==> src/rtl/reg_file_wb.sv <==
// 32x32 register file with an in-order write-back queue; commits one head entry per drain cycle (min 1 cycle accept-to-array).
// wb_ready is a pure function of queue occupancy; define WB_BYPASS_EN to forward pending writes to the read ports.
module reg_file_wb #(
  parameter int WB_DEPTH = 2
) (
  input  logic                      clk,
  input  logic                      rst,
  input  logic                      wb_valid,
  output logic                      wb_ready,
  input  logic [4:0]                wb_rd,
  input  logic [31:0]               wb_data,
  input  logic                      drain,
  input  logic [4:0]                rs1,
  input  logic [4:0]                rs2,
  output logic [31:0]               rd1,
  output logic [31:0]               rd2,
  output logic                      hazard,
  output logic [$clog2(WB_DEPTH):0] wb_count,
  output logic                      wb_idle
);
  localparam int PW = $clog2(WB_DEPTH);

  logic [31:0]   regs   [32];
  logic [4:0]    q_rd   [WB_DEPTH];
  logic [31:0]   q_data [WB_DEPTH];
  logic [PW-1:0] head, tail;
  logic [PW:0]   count;
  logic          push, pop;

  assign wb_ready = count < (PW+1)'(WB_DEPTH);
  assign wb_idle  = (count == '0);
  assign wb_count = count;
  // x0 writes complete the handshake but never occupy a slot
  assign push = wb_valid && wb_ready && (wb_rd != 5'd0);
  assign pop  = drain && !wb_idle;

  always_ff @(posedge clk) begin
    if (rst) begin
      head  <= '0;
      tail  <= '0;
      count <= '0;
      for (int i = 0; i < 32; i++) regs[i] <= '0;
    end else begin
      if (pop) begin
        regs[q_rd[head]] <= q_data[head];
        head <= head + PW'(1);
      end
      if (push) tail <= tail + PW'(1);
      if (push && !pop)
        count <= count + (PW+1)'(1);
      else if (pop && !push)
        count <= count - (PW+1)'(1);
    end
  end

  always_ff @(posedge clk) begin
    if (push) begin
      q_rd[tail]   <= wb_rd;
      q_data[tail] <= wb_data;
    end
  end

  logic [31:0]   arr1, arr2;
  logic          hit1, hit2;
  logic [PW-1:0] ptr;

  assign arr1 = (rs1 == 5'd0) ? 32'd0 : regs[rs1];
  assign arr2 = (rs2 == 5'd0) ? 32'd0 : regs[rs2];

  always_comb begin
    hit1 = 1'b0;
    hit2 = 1'b0;
    ptr  = head;
    for (int i = 0; i < WB_DEPTH; i++) begin
      ptr = head + PW'(i);
      if ((PW+1)'(i) < count) begin
        if (rs1 != 5'd0 && q_rd[ptr] == rs1) hit1 = 1'b1;
        if (rs2 != 5'd0 && q_rd[ptr] == rs2) hit2 = 1'b1;
      end
    end
  end

`ifdef WB_BYPASS_EN
  logic [31:0]   fwd1, fwd2;
  logic [PW-1:0] bptr;

  // Scan oldest to youngest so the youngest matching entry wins
  always_comb begin
    fwd1 = '0;
    fwd2 = '0;
    bptr = head;
    for (int i = 0; i < WB_DEPTH; i++) begin
      bptr = head + PW'(i);
      if ((PW+1)'(i) < count) begin
        if (q_rd[bptr] == rs1) fwd1 = q_data[bptr];
        if (q_rd[bptr] == rs2) fwd2 = q_data[bptr];
      end
    end
  end

  assign rd1    = hit1 ? fwd1 : arr1;
  assign rd2    = hit2 ? fwd2 : arr2;
  assign hazard = 1'b0;
`else
  assign rd1    = arr1;
  assign rd2    = arr2;
  assign hazard = hit1 | hit2;
`endif

endmodule

==> config.mk <==
export PLATFORM = asap7
export DESIGN_NAME = reg_file_wb
export DESIGN_NICKNAME = d
export VERILOG_FILES = /design/src/rtl/reg_file_wb.sv
export SDC_FILE = /design/constraint.sdc
export NUM_CORES = 2
export LEC_CHECK = 0
export ABC_CLOCK_PERIOD_IN_PS = 1000
export BUFFER_PORTS_ARGS = -buffer_cell BUFx4_ASAP7_75t_R
export CORE_AREA = 1 1 44.3 44.5
export CORNER = WC
export CTS_BUF_LIST = BUFx2_ASAP7_75t_R BUFx4_ASAP7_75t_R BUFx8_ASAP7_75t_R
export DETAILED_ROUTE_END_ITERATION = 12
export DIE_AREA = 0 0 45.3 45.5
export PLACE_DENSITY_LB_ADDON = 0.1
export SLEW_MARGIN = 20
export SYNTH_ARGS = -nofsm -noshare
export SYNTH_HDL_FRONTEND = slang
export SYNTH_SLANG_ARGS = --single-unit
==> constraint.sdc <==
# times in ps, capacitances in fF
create_clock -name clk -period 1000 [get_ports clk]
set_input_delay 100 -clock clk [delete_from_list [all_inputs] [get_ports clk]]
set_output_delay 100 -clock clk [all_outputs]
set_load 0.5 [all_outputs]
==> key figures <==
Worst setup path
  • CP required: 900 ps
  • Crit Path Class: reg2out
  • CP endpoint kind: primary output
  • Arr. time, crit path: 838 ps
  • Startpoint types: flip-flop
  • CP Max Fanout: 35
  • R2R Setup Slk: 210 ps

Global routing
  • First-pass GRT wire length: 43000 um
  • Gr ovfl total: 0
  • Largest net degree at the start of global routing: 100
  • GRT Overall Usage: 17.6%
  • Number of global-route vias before repair: 63100

Clock tree
  • Total setup buffers inserted after CTS: 0
  • H-tree depth: 4
  • Post-CTS sizing: 0
  • Cts hold-fix bufs: 77
  • Clk Latency, worst-skew pair: 160 ps
  • CTS tree: done
  • Clock transition at path regs: 22 ps
  • TritonCTS buffer count: 148
  • CTS sink count: 1103
  • Clock buffer depth: 3
  • Root Driver: BUFx8

STA
  • Clock Skew: 12.4 ps
  • Minimum clock period: 938 ps
  • Relative slew slack: 11.3%
  • Pins Over Slew Limit: 0
  • RSZ-0062 raised after global routing: false
  • Setup TNS: 0 ps
  • Post-layout worst setup margin: 61.6 ps
  • Hold Fails Final Rpt: 0
  • Worst-margin pin slew: 284 ps
  • Period utilisation layout: 93.8%
  • Fmax: 1070 MHz
  • Finish-stage setup viols: 0

Route
  • TritonRoute pass-1 iters: 5
  • Total number of vias: 77800
  • Via density: 9.85
  • Initial DRC count: 2420
  • Residual DRC: 0
  • ANT nets after route: 0
  • WL/cell: 3.99 um
  • Post-Route WL: 31500 um

Layout
  • Nets: 7444
  • Synth-to-layout area growth: 3.40%
  • Layout fillers: 9706
  • Ant diodes: 0
  • Fraction of layout cells with a size suffix above 1: 31.9%
  • Final core utilization: 52.5%

Floorplanning
  • Row count: 160
  • Die Width: 45.3 um
  • # IOs: 120
  • Die H: 45.5 um
  • Core area: 1870 sq um
  • Die area: 2060 sq um
  • Starting Density: 50.8%

Placement
  • Worst slack at placement: 210 ps
  • Placer Congestion: 0.609
  • DPL Wire Length: 19300 um
  • Port Buffers: 119

Power and ir drop
  • Leakage Power: 13300 nW
  • Net Sw Power: 0.000838 W
  • Clk pwr share: 34.3%
  • Pwr Density: 2750 nW/um^2
  • Worst IR Drop VDD: 1.28 mV
  • Net Sw Frac: 31.0%
  • Power share of the sequential group: 41.6%
  • Combinational share of power: 24.1%
  • P_int: 0.00185 W

Job
  • Total of max-cap violations: 0

Synthesis
  • Post-Synthesis Cell Area: 949 sq um
  • Synth top area cells: DFFHQNx1, OA211x2, NAND2x1
  • Synth Register Bits: 1103
  • Syn_nets: 7643
  • Post-Syn Instances: 7592
  • Post-synthesis cell type count: 35
  • Yosys warnings: 1
  • Post-synth top area share: 33.9%
  • Syn_area_per_cell: 0.125 sq um
  • Share of the yosys chip area belonging to registers: 33.9%
  • Post-synth top area cell: DFFHQNx1
  • Ys flop type: DFFHQNx1
  • Async SR Flop Fraction: 0%

Outcome
  • Status: completed

Hold path
  • Worst hold path class: in2reg
==> synthesized netlist by cell type, types with 79 or more instances <==
library cell / count
DFFHQNx1: 1103
NAND2x1: 1040
OR3x1: 680
OA211x2: 998
AND2x2: 87
INVx1: 541
NOR3x1: 256
AO21x1: 456
BUFx2: 747
OA21x2: 323
OA33x2: 106
NOR2x1: 79
OAI21x1: 738
==> registers in the layout (all words and copies together), names as in the netlist, named ones only <==
signal and count:
regs 1024, q_data 64, q_rd 10, wb_count 2
head 1, tail 1
==> critical path, cell delays in order, from the launching register on <==
cell and delay [ps]:
DFFHQNx2 144, INVx4 83, AOI21x1 56, BUFx2 133, XNOR2x2 87, AND5x1 35, AO21x1 32, AO32x1 52
BUFx4 44
==> layout by cell type, fill, tap and decap left out, types with 12 or more instances in the layout <==
| cell | count |
|---|---|
| BUFx2 | 259 |
| BUFx4f | 16 |
| OA211x2 | 998 |
| BUFx5 | 52 |
| NOR3x1 | 256 |
| XNOR2x2 | 22 |
| NAND2x1 | 1040 |
| OA33x2 | 106 |
| OR4x1 | 12 |
| OR3x1 | 680 |
| OA21x2 | 323 |
| AO21x2 | 17 |
| DFFHQNx1 | 1102 |
| AND2x2 | 87 |
| OAI21x1 | 738 |
| AO32x1 | 36 |
| BUFx3 | 42 |
| AO21x1 | 456 |
| BUFx4 | 114 |
| AOI21x1 | 39 |
| AND4x1 | 36 |
| INVx1 | 539 |
| BUFx8 | 186 |
| OR2x2 | 25 |
| AO33x2 | 21 |
| OR5x1 | 34 |
| NOR2x1 | 79 |
| AND3x1 | 49 |
| INVx2 | 13 |
| BUFx6f | 46 |
==> metal layers <==
metal  share of wire (%)  vias up  routed length, um  global-route usage [%]
M1                     -    26500                  -                       -
M2                    35    43400              11000                    41.9
M3                    46     7171              14600                    34.3
M4                    16      679               5190                    7.08
M5                   2.1       43                659                    2.61
M6                  0.19        4                 61                   0.115
M7                 0.013        -                  4                       0
==> per-stage QoR <==
stage          std cells  hold WS [ps]  instance area (sq um)  power (W)
2_1_floorplan       7592          90.9                    949    0.00165
3_3_place_gp        7513          92.9                    928    0.00177
3_5_place_dp        7531          92.6                    931    0.00178
4_1_cts             7862          1.52                    974    0.00267
5_1_grt             7898          3.16                    981    0.00275
6_report            7898          18.7                    981    0.00270
==> worst paths after layout <==
check,start,to,cells past startpoint
hold / removal,drain,wb_count[1],4
setup / recovery,flip-flop,hazard,8
setup reg to reg,flip-flop,regs[1][1],7
hold reg to reg,regs[29][21],regs[29][21],2
==> power groups by stage <==
stage,Sequential [W],Combinational [W],Clock [W]
after floorplan,0.00115,0.000496,0
after global placement,0.00116,0.000614,0
after detailed placement,0.00116,0.000620,0
after CTS,0.00112,0.000626,0.000923
after global routing,0.00113,0.000666,0.000961
final,0.00112,0.000651,0.000926
==> area by class of cell <==
| cell class | count | area, sq um | area share, % |
|---|---|---|---|
| multi-input cells | 5085 | 534 | 54.4 |
| clock buffers | 232 | 35.9 | 3.66 |
| flip-flops and latches | 1103 | 322 | 32.8 |
| clock inverters | 22 | 1.52 | 0.155 |
| well taps | 401 | 11.7 | 1.19 |
| repair buffers | 510 | 52.7 | 5.37 |
| inverters | 545 | 24.1 | 2.45 |
==> kinds of logic after synthesis <==
family,Yosys count,synth area share (%)
XOR/XNOR,23,0.389
AO/OA/AOI/OAI,2745,32.2
flip-flops,1103,33.9
buffers and inverters,1404,9.87
AND/OR/NAND/NOR,2317,23.6
(Power assumes the default switching activity.)
